[config.mk]
export PLATFORM = asap7
export DESIGN_NAME = decoder_scan_driver
export DESIGN_NICKNAME = d
export VERILOG_FILES = /design/src/rtl/scan_pkg.sv /design/src/rtl/scan_prescaler.sv /design/src/rtl/decoder_scan_driver.sv
export SDC_FILE = /design/constraint.sdc
export NUM_CORES = 1
export LEC_CHECK = 0
export BUFFER_PORTS_ARGS = -buffer_cell BUFx2_ASAP7_75t_R
export CAP_MARGIN = 20
export CORE_ASPECT_RATIO = 0.75
export CORE_MARGIN = 0.75
export CORE_UTILIZATION = 30
export CORNER = WC
export DETAILED_ROUTE_END_ITERATION = 7
export SLEW_MARGIN = 20
export SYNTH_ARGS = -nofsm -noshare
export SYNTH_HDL_FRONTEND = slang
export SYNTH_HIERARCHICAL = 1
export SYNTH_MINIMUM_KEEP_SIZE = 0
export SYNTH_SLANG_ARGS = --single-unit
[constraint.sdc]
# times in ps, capacitances in fF
create_clock -name clk -period 510 [get_ports clk]
set_clock_uncertainty 10 [all_clocks]
set_input_delay 51 -clock clk [delete_from_list [all_inputs] [get_ports clk]]
set_output_delay 51 -clock clk [all_outputs]
set_load 0.5 [all_outputs]
[src/rtl/scan_pkg.sv]
// rtl/scan_pkg.sv - shared types and constants for the decoder scan driver (GUARD state only with SCAN_GUARD_EN)
package scan_pkg;

`ifdef SCAN_GUARD_EN
  typedef enum logic [1:0] {ST_IDLE = 2'd0, ST_SCAN = 2'd1, ST_GUARD = 2'd2} scan_state_e;
`else
  typedef enum logic [1:0] {ST_IDLE = 2'd0, ST_SCAN = 2'd1} scan_state_e;
`endif

  localparam logic DIR_UP   = 1'b0;
  localparam logic DIR_DOWN = 1'b1;

  // Enable vectors ordered {e3, e2, e1}
  localparam logic [2:0] EN_ON  = 3'b100;
  localparam logic [2:0] EN_OFF = 3'b011;

  function automatic logic [2:0] addr_step(input logic [2:0] a, input logic d);
    return (d == DIR_DOWN) ? a - 3'd1 : a + 3'd1;
  endfunction

  function automatic logic addr_wraps(input logic [2:0] a, input logic d);
    return (d == DIR_DOWN) ? (a == 3'd0) : (a == 3'd7);
  endfunction

endpackage

[src/rtl/scan_prescaler.sv]
// rtl/scan_prescaler.sv - slot prescaler with clear, enable and terminal-count pulse
module scan_prescaler #(
  parameter int DIV_WIDTH = 16,
  parameter int DIV_MAX   = 49999
) (
  input  logic clk,
  input  logic rst,
  input  logic clr_i,
  input  logic en_i,
  output logic tc_o
);

  localparam logic [DIV_WIDTH-1:0] TERM = DIV_WIDTH'(DIV_MAX);

  logic [DIV_WIDTH-1:0] cnt_q;
  logic [DIV_WIDTH-1:0] cnt_d;

  assign tc_o = en_i && !clr_i && (cnt_q == TERM);

  always_comb begin
    cnt_d = cnt_q;
    if (clr_i) begin
      cnt_d = '0;
    end else if (en_i) begin
      cnt_d = tc_o ? '0 : cnt_q + 1'b1;
    end
  end

  always_ff @(posedge clk or posedge rst) begin
    if (rst) begin
      cnt_q <= '0;
    end else begin
      cnt_q <= cnt_d;
    end
  end

endmodule

[src/rtl/decoder_scan_driver.sv]
// rtl/decoder_scan_driver.sv - 3-to-8 decoder scan FSM and address counter; SCAN_GUARD_EN adds a blanking GUARD clock per address change
module decoder_scan_driver
  import scan_pkg::*;
#(
  parameter int DIV_WIDTH = 16,
  parameter int DIV_MAX   = 49999
) (
  input  logic       clk,
  input  logic       rst,
  input  logic       run,
  input  logic       dir,
  input  logic       blank,
  input  logic       load,
  input  logic [2:0] load_val,
  input  logic       step,
  output logic       a0,
  output logic       a1,
  output logic       a2,
  output logic       e1,
  output logic       e2,
  output logic       e3,
  output logic       tick,
  output logic       wrap
);

  scan_state_e state_q, state_d;
  logic [2:0]  addr_q, addr_d;
  logic [2:0]  en_q, en_d;
  logic        wrap_q, wrap_d;
  logic        adv;
  logic        pre_en;
  logic        tc;

  // The GUARD clock counts as the first clock of the next slot, so slot length is unchanged
  assign pre_en = run && (state_q != ST_IDLE);

  scan_prescaler #(
    .DIV_WIDTH(DIV_WIDTH),
    .DIV_MAX  (DIV_MAX)
  ) u_prescaler (
    .clk  (clk),
    .rst  (rst),
    .clr_i(!pre_en),
    .en_i (pre_en),
    .tc_o (tc)
  );

  always_comb begin
    state_d = state_q;
    addr_d  = addr_q;
    wrap_d  = 1'b0;
    adv     = 1'b0;

    case (state_q)
      ST_IDLE: begin
        adv = step;
        if (run) state_d = ST_SCAN;
      end
      ST_SCAN: begin
        if (!run) begin
          state_d = ST_IDLE;
        end else if (tc) begin
`ifdef SCAN_GUARD_EN
          state_d = ST_GUARD;
`else
          adv = 1'b1;
`endif
        end
      end
`ifdef SCAN_GUARD_EN
      ST_GUARD: begin
        if (!run) begin
          state_d = ST_IDLE;
        end else begin
          state_d = ST_SCAN;
          adv     = 1'b1;
        end
      end
`endif
      default: state_d = ST_IDLE;
    endcase

    if (load) begin
      addr_d = load_val;
    end else if (adv) begin
      addr_d = addr_step(addr_q, dir);
      wrap_d = addr_wraps(addr_q, dir);
    end

    en_d = (state_d == ST_SCAN && !blank) ? EN_ON : EN_OFF;
  end

  always_ff @(posedge clk or posedge rst) begin
    if (rst) begin
      state_q <= ST_IDLE;
      addr_q  <= 3'd0;
      en_q    <= EN_OFF;
      wrap_q  <= 1'b0;
    end else begin
      state_q <= state_d;
      addr_q  <= addr_d;
      en_q    <= en_d;
      wrap_q  <= wrap_d;
    end
  end

  assign {a2, a1, a0} = addr_q;
  assign {e3, e2, e1} = en_q;
  assign tick         = tc;
  assign wrap         = wrap_q;

endmodule

; After elaboration in Yosys (flattened, before gate mapping)
; Cells that the tools add are included.
[word_totals]
input_bits = 10
register_bits = 25
word_cells = 35
out_inout_bits = 8
[op_classes]
reduce_logical = 8
n_eq_ne = 4
n_mux = 15
addsub = 3
[ops]
columns = operator, count
row1 = $mux 16, 2
row2 = $add 16x1->16 const B, 1
row3 = $eq 16x16->1 const B, 1
row4 = $mux 3, 4
row5 = $mux 1, 5
row6 = $eq 2x1->1 const B, 2
row7 = $mux 2, 2
row8 = $pmux 2 s2, 1
row9 = $reduce_bool 2->1, 2
row10 = $add 3x1->3 const B, 1
row11 = $eq 3x3->1 const B, 1
row12 = $logic_and 1x1->1, 3
row13 = $logic_not 3->1, 1
row14 = $sub 3x1->3 const B, 1
row15 = $logic_not 2->1, 1
row16 = $pmux 1 s2, 1
row17 = $logic_not 1->1, 1

; Longest topological paths before layout
; Gate-level depths: netlist of run 1.
[depth]
word_depth = 8
depth_mapped = 9

; Cells and area by module
; The synthesis of run 1 kept the hierarchy.
[by_module_without_submodules]
columns = module, seq_area_each_um2, n_inst, area_each_um2, cells_per_inst
row1 = scan_prescaler, 6.065, 1, 13.574, 91
row2 = decoder_scan_driver, 2.654, 1, 6.124, 47

; Worst setup path after synthesis of run 1
; OpenSTA, ideal clock, no wires.
[synth_path]
kind = register to register
from = register state_q[0]
to = register addr_q[1]
arrival_ps = 426.5
setup_slack_ps = 37.8
path_stages_with_launch = 10
path_cell_list = DFFASRHQNx1 INVx1 AND2x2 INVx1 OR5x1 NOR3x1 AND2x2 AO21x2 AND2x2 AO221x1
[synth_via]
elab_chain_len = 7
word_cells_on_any_way = 9
[synth_rtl]
columns = element, line
row1 = start: declaration, decoder_scan_driver.sv:26  ; scan_state_e state_q, state_d;
row2 = start signal: assignment, decoder_scan_driver.sv:100  ; state_q <= state_d;
row3 = $reduce_bool 2->1, decoder_scan_driver.sv:35  ; assign pre_en = run && (state_q != ST_IDLE);
row4 = $logic_and 1x1->1, decoder_scan_driver.sv:35
row5 = via pre_en, decoder_scan_driver.sv:31  ; logic pre_en;
row6 = $logic_and 1x1->1, scan_prescaler.sv:18  ; assign tc_o = en_i && !clr_i && (cnt_q == TERM);
row7 = via tick, decoder_scan_driver.sv:22  ; output logic tick,
row8 = $mux 1, decoder_scan_driver.sv:62  ; end else if (tc) begin
row9 = $mux 1, decoder_scan_driver.sv:60  ; if (!run) begin
row10 = $pmux 1 s2, decoder_scan_driver.sv:54  ; case (state_q)
row11 = $reduce_bool 2->1 (no line), --
row12 = end signal: assignment, decoder_scan_driver.sv:101  ; addr_q <= addr_d;
row13 = end: declaration, decoder_scan_driver.sv:27  ; logic [2:0] addr_q, addr_d;
; The timed path passes the listed nets, and every way through them passes these cells.
; A chain may end at the register's enable or synchronous reset.

; Final worst setup path of run 1
[layout_path]
from = register state_q[0]
to = register addr_q[1]
[layout_via]
elab_chain_len = 7
word_cells_on_any_way = 9
[layout_rtl]
columns = element, line
row1 = $reduce_bool 2->1, decoder_scan_driver.sv:35
row2 = $logic_and 1x1->1, decoder_scan_driver.sv:35
row3 = via pre_en, decoder_scan_driver.sv:31
row4 = $logic_and 1x1->1, scan_prescaler.sv:18
row5 = $mux 1, decoder_scan_driver.sv:62
row6 = $mux 1, decoder_scan_driver.sv:60
row7 = $pmux 1 s2, decoder_scan_driver.sv:54
row8 = $reduce_bool 2->1 (no line), --
; The timed path passes the listed nets, and every way through them passes these cells.

==> results by group, run 1 <==
Run status
  • Status: complete, no violations

Cells and area
  • Share of layout cells above drive strength 1: 34.2%
  • Ant diodes: 0
  • Final instance area: between 20 and 25 µm²
  • Layout Nets: ~200
  • P&R area growth vs syn: 20.1%
  • Layout fillers: about 300

Route
  • Drt first-iter violations: 34
  • Via count: around 1,400
  • Routed WL: approximately 340 µm
  • Detail-routed via count per cell: 5.82
  • Antenna Nets Post-Route: 0
  • Post-DR wirelength/cell: 1.46 µm
  • Drt pass-1 iters: 3
  • Residual DRC: 0

Synth
  • Synth cell types: 30
  • Post-Syn Area: 19.7 µm²
  • Synth warnings: 33
  • Mapped Cells: ~140
  • Post-synthesis adder-cell area fraction: 0%
  • Yosys reg bits: 23
  • Avg Cell Area, Syn: between 0.1 and 0.15 µm²
  • Compound-Gate Fraction of Synth Area: 13.0%
  • Sequential-to-total area share from yosys stat: ~44%
  • Largest family of logic cells by synthesized area: simple AND/OR/NAND/NOR gates
  • Simple-gate share of the synthesized area: 28.0%
  • Xor and xnor fraction of the mapped netlist area: under 10%

Floorplan
  • Core area: 63.1 µm²
  • Die Wd: 10.9 µm
  • Die height: about 8.5 µm
  • # rows: 25
  • IO Pins: 18
  • Die area: 92.5 µm²
  • Initial Util: about 31%

Pwr
  • Switching power: about 20 µW
  • Combinational Power Share: 22.1%
  • Power Dens Cells: between 2000 and 2500 nW/µm²
  • Int Power: around 39 µW
  • Clock power share: slightly above 30%
  • Flop pwr share: a little under half
  • Maximum vdd ir drop: ~800 µV
  • Overall power: 58.8 µW
  • Pleak: roughly 220 nW
  • Sw Ratio: about a third

Timing
  • Slew HR: between 30% and 40%
  • Final hold violation count: 0
  • Tcrit/Tclk final: 95.2%
  • # setup viols final: 0
  • Worst-Margin Slew: 217 ps
  • Max Slew Vio Count: 0
  • Max Fclk: 2060 MHz
  • Min Clock Period, post-route: between 400 and 500 ps
  • TNS Setup: 0 ps
  • RSZ-0062 raised after global routing: false
  • Hold Slack: approximately 9.0 ps

Placed design
  • DP Wirelength: 255 µm
  • IO Port Bufs: 17
  • Gp weighted congestion: ~0.55
  • Placed instance area: 22.9 µm²

Clocking
  • H-tree Lvls: 1
  • Worst-skew pair later-pin latency: about 71 ps
  • CTS Buf Count: 3
  • Post-CTS Setup Inserts: 0
  • Clock Tree Buf Depth: 2
  • Quantity of gates resized following cts: 0
  • CTS tree: built
  • Sink Count: 23
  • CTS clock-pin slew for the worst setup and hold paths: between 50 and 60 ps
  • Root Buffer Master: BUFx2

Setup path
  • Critical-path cell list: INVx1 -> AND2x2 -> INVx1 -> OR5x1 -> NOR3x1 -> AND2x2 -> AO21x2 -> AND2x2 -> AO221x1
  • Crit path top cell by count: AND2x2
  • CP Class: reg2reg
  • Max incr delay on CP: 105 ps
  • Required time worst endpoint: 552 ps
  • Worst Setup SP: state_q[0]$_DFF_PP0_
  • R2R Setup Slk: 24 ps
  • Critical path fanouts, max: 4
  • CP Launch Type: register
  • Crit. End Element: register
  • Slowest stage cell on the critical path: DFFASRHQNx1
  • Reg2reg start: state_q[0]$_DFF_PP0_
  • Worst EP arrival: around 530 ps

Global routing
  • Gr usage total: between 4 and 5%
  • First-pass GRT wire length: approximately 560 µm
  • Vias in the first global route: between 1,000 and 1,500
  • Largest net degree at the start of global routing: 17
  • GR Overflow Total: 0

Flow run
  • Max Cap Viol: 0

Min path
  • Worst hold path class: in2async
==> per-stage QoR <==
stage	util [%]	cells	setup slack, ps
final	37.5	234	24.3
after global routing	37.5	234	8.24
after CTS	37.3	232	23.5
after detailed placement	36.3	223	26.5
after global placement	36.3	223	33.4
after floorplan	-	159	37.8
==> final timing paths <==
kind,to,depth (start not counted)
setup / recovery,addr_q[1]$_DFFE_PP0P_,9
hold / removal,addr_q[0]$_DFFE_PP0P_,3
setup reg to reg,addr_q[1]$_DFFE_PP0P_,9
hold reg to reg,u_prescaler/cnt_q[15]$_DFFE_PP0P_,2
max in group asynchronous,u_prescaler/cnt_q[8]$_DFFE_PP0P_,3
min in group clk,en_q[2]$_DFF_PP0_,4
==> power groups by stage <==
stage	logic [mW]	clock network, mW	registers, mW
floorplan	0.00906	0	0.0284
global route	0.0138	0.0204	0.0277
finish	0.0130	0.0183	0.0275
global placement	0.0122	0	0.0284
detailed placement	0.0122	0	0.0284
CTS	0.0127	0.0188	0.0276
==> flip-flops by register name, indices dropped and copies added (netlist names) <==
register	flops
wrap	1
u_prescaler/cnt_q	16
state_q	1
en_q	2
addr_q	3
==> routing by layer <==
metal / GRT usage (%) / part of all wire (%) / vias up / wire length, µm
M6: 0 / 0 / 0 / 0
M2: 12.8 / 49 / 761 / 166
M7: 0 / 0 / - / 0
M3: 7.81 / 42 / 54 / 143
M4: 1.46 / 5.9 / 14 / 20
M1: - / - / 534 / -
M5: 0.770 / 2.9 / 0 / 10
==> Yosys cell counts <==
cell type    instances  area share [%]
INVx2                1            0.30
OR4x1                6             3.1
NAND3x1              1            0.81
OA211x2              3             1.8
AO21x2               1            0.52
INVx1               17             3.8
AND4x1               1            0.52
NOR2x1               3             1.3
OA31x2               1             1.1
OR5x1                4             2.4
BUFx3                1            0.44
DFFASRHQNx1         23              44
AO221x1              1            0.74
NAND2x1              5             2.2
OR5x2                1            0.67
OR2x2                2            0.89
AND3x1              12             5.3
OR2x4                1            0.59
OR3x1               10             4.4
BUFx6f               3             2.2
OAI21x1              9             5.3
AND2x2              11             4.9
TIEHIx1              2            0.44
XOR2x2               4             3.3
AO31x2               1             1.2
XNOR2x2              3             2.4
AO21x1               4             1.8
NOR3x1               1            0.81
AOI21x1              1            0.59
BUFx2                5             1.9
==> layout make-up <==
| class | count | area (µm²) | area share [%] |
|---|---|---|---|
| Timing Repair Buffer | 30 | 2.19 | 9.24 |
| Tie cell | 23 | 1.01 | 4.25 |
| Sequential cell | 23 | 8.72 | 36.8 |
| Multi-Input combinational cell | 86 | 9.20 | 38.9 |
| Tap cell | 50 | 1.46 | 6.16 |
| Clock buffer | 4 | 0.292 | 1.23 |
| Inverter | 18 | 0.802 | 3.39 |
==> cells in the final DEF (no fill, tap or decap), types with 2 or more instances in the layout <==
cell type     n
BUFx2        34
DFFASRHQNx1  23
TIEHIx1      23
INVx1        17
AND3x1       12
AND2x2       11
OR3x1        10
OAI21x1       9
OR4x1         6
NAND2x1       5
AO21x1        4
XOR2x2        4
OR5x1         4
NOR2x1        3
XNOR2x2       3
OA211x2       3
OR2x2         2
==> worst max-delay path: cells and delay by family, from the launching register on <==
family / cells / cell delay, ps
buffers and inverters: 2 / 50
AND/OR/NAND/NOR: 5 / 229
flip-flops: 1 / 104
AO/OA/AOI/OAI: 2 / 74
==> kinds of logic after synthesis <==
group           count (synthesis)
compound gates                 21
xor+xnor                        7
buf+inv                        27
flops                          23
other cells                     2
simple gates                   58
==> repair_timing <==
| item | 4_1_cts | 5_1_grt |
|---|---|---|
| setup endpoints to repair | 0 | 0 |
| hold buffers | 5 | 2 |
| endpoints found under the hold margin | 10 | 2 |
No activity file was read; power rests on OpenSTA's default activity.
==> inputs of run 2 (changes only) <==
--- a/config.mk
+++ b/config.mk
@@ -15,6 +15,4 @@
 export SLEW_MARGIN = 20
 export SYNTH_ARGS = -nofsm -noshare
 export SYNTH_HDL_FRONTEND = slang
-export SYNTH_HIERARCHICAL = 1
-export SYNTH_MINIMUM_KEEP_SIZE = 0
 export SYNTH_SLANG_ARGS = --single-unit
==> run 2 against run 1 <==
Sequential share of layout area shrank 2.7 points; cell count grew 8.5%; non-clock buffer count grew 6; sequential power grew 5%; die area grew 6.0%; register-to-register slack gained 53 ps; sequential cell count is the same; count of clock-buffer cells in the layout shrank 1; critical endpoint is now tick; largest power group unchanged.
==> results by group, run 2 <==
Run status
  • Status: complete, no violations

Pwr
  • Maximum vdd ir drop: 790 µV (-1.5%)
  • Flop pwr share: 46.9% (about the same)
  • Sw Ratio: 35.0% (+1.5 points)
  • Switching power: 21.7 µW (+9.9%)
  • Clock power share: 30.3% (-0.8 points)
  • Combinational Power Share: 22.9% (+0.8 points)
  • Overall power: 61.9 µW (+5.3%)
  • Pleak: 239 nW (+8.2%)
  • Power Dens Cells: 2420 nW/µm² (-2.5%)
  • Int Power: 40.0 µW (+2.9%)

Timing
  • Max Slew Vio Count: 0 (unchanged)
  • Worst-Margin Slew: 105 ps (-112 ps)
  • TNS Setup: 0 ps (unchanged)
  • Final hold violation count: 0 (unchanged)
  • # setup viols final: 0 (unchanged)
  • Slew HR: 67.2% (+35 points)
  • RSZ-0062 raised after global routing: false
  • Max Fclk: 2040 MHz (-0.72%)
  • PnR worst setup slack: 20.8 ps (-3.54 ps)
  • Tcrit/Tclk final: 95.9% (+0.69 points)
  • Min Clock Period, post-route: 489 ps (+3.54 ps)

Synth
  • Most instantiated cells after synthesis: DFFASRHQNx1 (23), INVx1 (20), AND3x1 (13)
  • Largest cells by area after synthesis: DFFASRHQNx1 (41%), AND3x1 (5.4%), NAND2x1 (4.6%), INVx1 (4.1%), OR3x1 (3.7%)
  • Synth cell types: 31 (+3.3%)
  • Post-Syn Area: 21.1 µm² (+7.1%)
  • Ys flop type: DFFASRHQNx1
  • Top cell type by total area after synthesis: DFFASRHQNx1
  • Async set-reset flop share out of synthesis: 100% (unchanged)
  • Mapped Cells: 153 (+11%)
  • Synth warnings: 1 (-97%)
  • Top-count cell post-synth: DFFASRHQNx1
  • Area share of the largest cell type after synthesis: 41.3% (-2.9 points)
  • Yosys reg bits: 23 (unchanged)
  • Sequential-to-total area share from yosys stat: 41.3% (-2.9 points)
  • Avg Cell Area, Syn: 0.138 µm² (-3.4%)

Cells and area
  • Register area: 8.72 µm² (unchanged)
  • Most common library cell in the layout ignoring fill and taps: BUFx2
  • Max reg flops: 16 (unchanged)
  • Biggest regs: u_prescaler.cnt_q (16), addr_q (3), en_q (2)
  • Layout Nets: 213 (+9.2%)
  • Final instance area: 25.6 µm² (+8.0%)
  • Footprint of the multi-input gates: 10.5 µm² (+14%)
  • Largest Register: u_prescaler.cnt_q
  • Ant diodes: 0 (unchanged)
  • P&R area growth vs syn: 21.1%
  • Most frequent cells in the layout: BUFx2 (37), DFFASRHQNx1 (23), TIEHIx1 (23)
  • Layout fillers: 334 (+13%)
  • Fin util: 37.7% (+0.14 points)
  • Share of layout cells above drive strength 1: 35.1% (+0.91 points)

Setup path
  • CP Launch Type: register
  • Critical-path cell list: OR4x1 -> BUFx2 -> INVx1 -> AND4x1 -> BUFx2
  • Reg2reg start: u_prescaler.cnt_q[7]$_DFF_PP0_
  • Required time worst endpoint: 449 ps (-103 ps)
  • Worst EP arrival: 428 ps (-99 ps)
  • Slowest stage cell on the critical path: DFFASRHQNx1
  • Crit. End Element: output port
  • CP Class: reg2out
  • R2R Setup Slk: 77 ps (+53 ps)
  • Crit path top cell by count: BUFx2
  • Critical path fanouts, max: 9 (+5)
  • R2R Path End: u_prescaler.cnt_q[15]$_DFF_PP0_
  • Max incr delay on CP: 118 ps (+13 ps)
  • Worst R2R Path Depth: 4 (-5)

Clocking
  • Quantity of gates resized following cts: 0 (unchanged)
  • CTS Buf Count: 3 (unchanged)
  • Sink Count: 23 (unchanged)
  • CTS clock-pin slew for the worst setup and hold paths: 65 ps (+9 ps)
  • Root Buffer Master: BUFx2
  • CTS tree: built
  • H-tree Lvls: 1 (unchanged)
  • Worst-skew pair later-pin latency: 74 ps (+3 ps)
  • Clock Tree Buf Depth: 2 (unchanged)

Min path
  • Hold Path Sink: u_prescaler.cnt_q[1]$_DFF_PP0_
  • Hold Crit Start: run
  • Hold Path Depth: 3
  • Worst hold path class: in2reg

Flow run
  • Max Cap Viol: 0 (unchanged)

Global routing
  • Gr usage total: 4.99% (+0.28 points)
  • First-pass GRT wire length: 638 µm (+15%)
  • Vias in the first global route: 1,422 (+18%)
  • GR Overflow Total: 0 (unchanged)
  • Largest net degree at the start of global routing: 15 (-2)

Floorplan
  • # rows: 26 (+4.0%)
  • Die height: 8.76 µm (+2.9%)
  • Die Wd: 11.2 µm (+3.0%)
  • Initial Util: 31.1% (-0.15 points)
  • Core area: 67.9 µm² (+7.6%)
  • IO Pins: 18 (unchanged)
  • Die area: 98.0 µm² (+6.0%)

Route
  • Residual DRC: 0 (unchanged)
  • Drt first-iter violations: 50 (+47%)
  • Post-DR wirelength/cell: 1.51 µm (+3.5%)
  • Routed WL: 383 µm (+12%)
  • Detail-routed via count per cell: 6.16 (+5.7%)
  • Via count: 1,564 (+15%)
  • Drt pass-1 iters: 3 (unchanged)
  • Antenna Nets Post-Route: 0 (unchanged)

Placed design
  • Gp weighted congestion: 0.569 (+3.9%)
  • IO Port Bufs: 17 (unchanged)
  • DP Wirelength: 297 µm (+16%)
  • Pre-CTS WS: 88.7 ps (+62.3 ps)
  • Placed instance area: 24.6 µm² (+7.6%)
[run 2: logic make-up (layout without fill, tap and decap cells)]
kind of cell              after synthesis  count (layout)  share of synthesized area, %
xor gates and xnor gates                4               4                          3.04
and+or+nand+nor                        72              72                          33.0
DFF                                    23              23                          41.3
buffers and inverters                  33              60                          8.91
other                                   1              23                         0.207
AOI/OAI and AO/OA                      20              20                          13.5
[run 2: per-layer routing]
metal / GRT usage [%] / share of wire, % / wire length [µm]
M7: 0 / 0 / 0
M6: 0 / 0 / 0
M5: 0.607 / 2.1 / 8
M4: 1.87 / 8.4 / 32
M3: 8.08 / 42 / 162
M2: 13.9 / 47 / 179
[run 2: stage by stage]
step | cells | hold WS, ps
floorplan | 175 | 42.7
global placement | 239 | 55.8
detailed placement | 241 | 56.6
CTS | 251 | 11.6
global route | 254 | 7.51
finish | 254 | 12.7
[run 2: worst max-delay path by stage]
stage | from | end | slack (ps) | cells after the start
3_5_place_dp | u_prescaler.cnt_q[7]$_DFF_PP0_ | u_prescaler.cnt_q[15]$_DFF_PP0_ | 89 | 4
2_1_floorplan | u_prescaler.cnt_q[5]$_DFF_PP0_ | u_prescaler.cnt_q[12]$_DFF_PP0_ | 86 | 5
3_3_place_gp | u_prescaler.cnt_q[7]$_DFF_PP0_ | u_prescaler.cnt_q[15]$_DFF_PP0_ | 91 | 4
6_report | u_prescaler.cnt_q[2]$_DFF_PP0_ | tick | 21 | 5
5_1_grt | u_prescaler.cnt_q[2]$_DFF_PP0_ | tick | 0.2 | 5
4_1_cts | u_prescaler.cnt_q[2]$_DFF_PP0_ | tick | 3 | 5
[run 2: power by group through the flow]
stage	clock network [mW]	logic [mW]	registers, mW
finish	0.0187	0.0141	0.0290
floorplan	0	0.0110	0.0292
detailed placement	0	0.0134	0.0299
global route	0.0208	0.0150	0.0291
global placement	0	0.0131	0.0299
CTS	0.0191	0.0141	0.0290
[run 2: final cells by class]
type                            count  area share, %
Tie cell                           23           3.94
Clock inverter                      1          0.342
Clock buffer                        3          0.856
Sequential cell                    23           34.1
Tap cell                           52           5.93
Timing Repair Buffer               36           10.5
Inverter                           20           3.42
Multi-Input combinational cell     96           40.9
[run 2: repair_timing]
action,CTS,global route
setup buffers,0,3
setup endpoints to repair,0,1
hold buffers,6,0
hold endpoints to repair,9,0
[run 2: critical path, delay by kind of cell, from the launching register on]
family,cells,cell delay (ps)
buffers and inverters,3,106
and+or+nand+nor,2,129
DFF,1,118
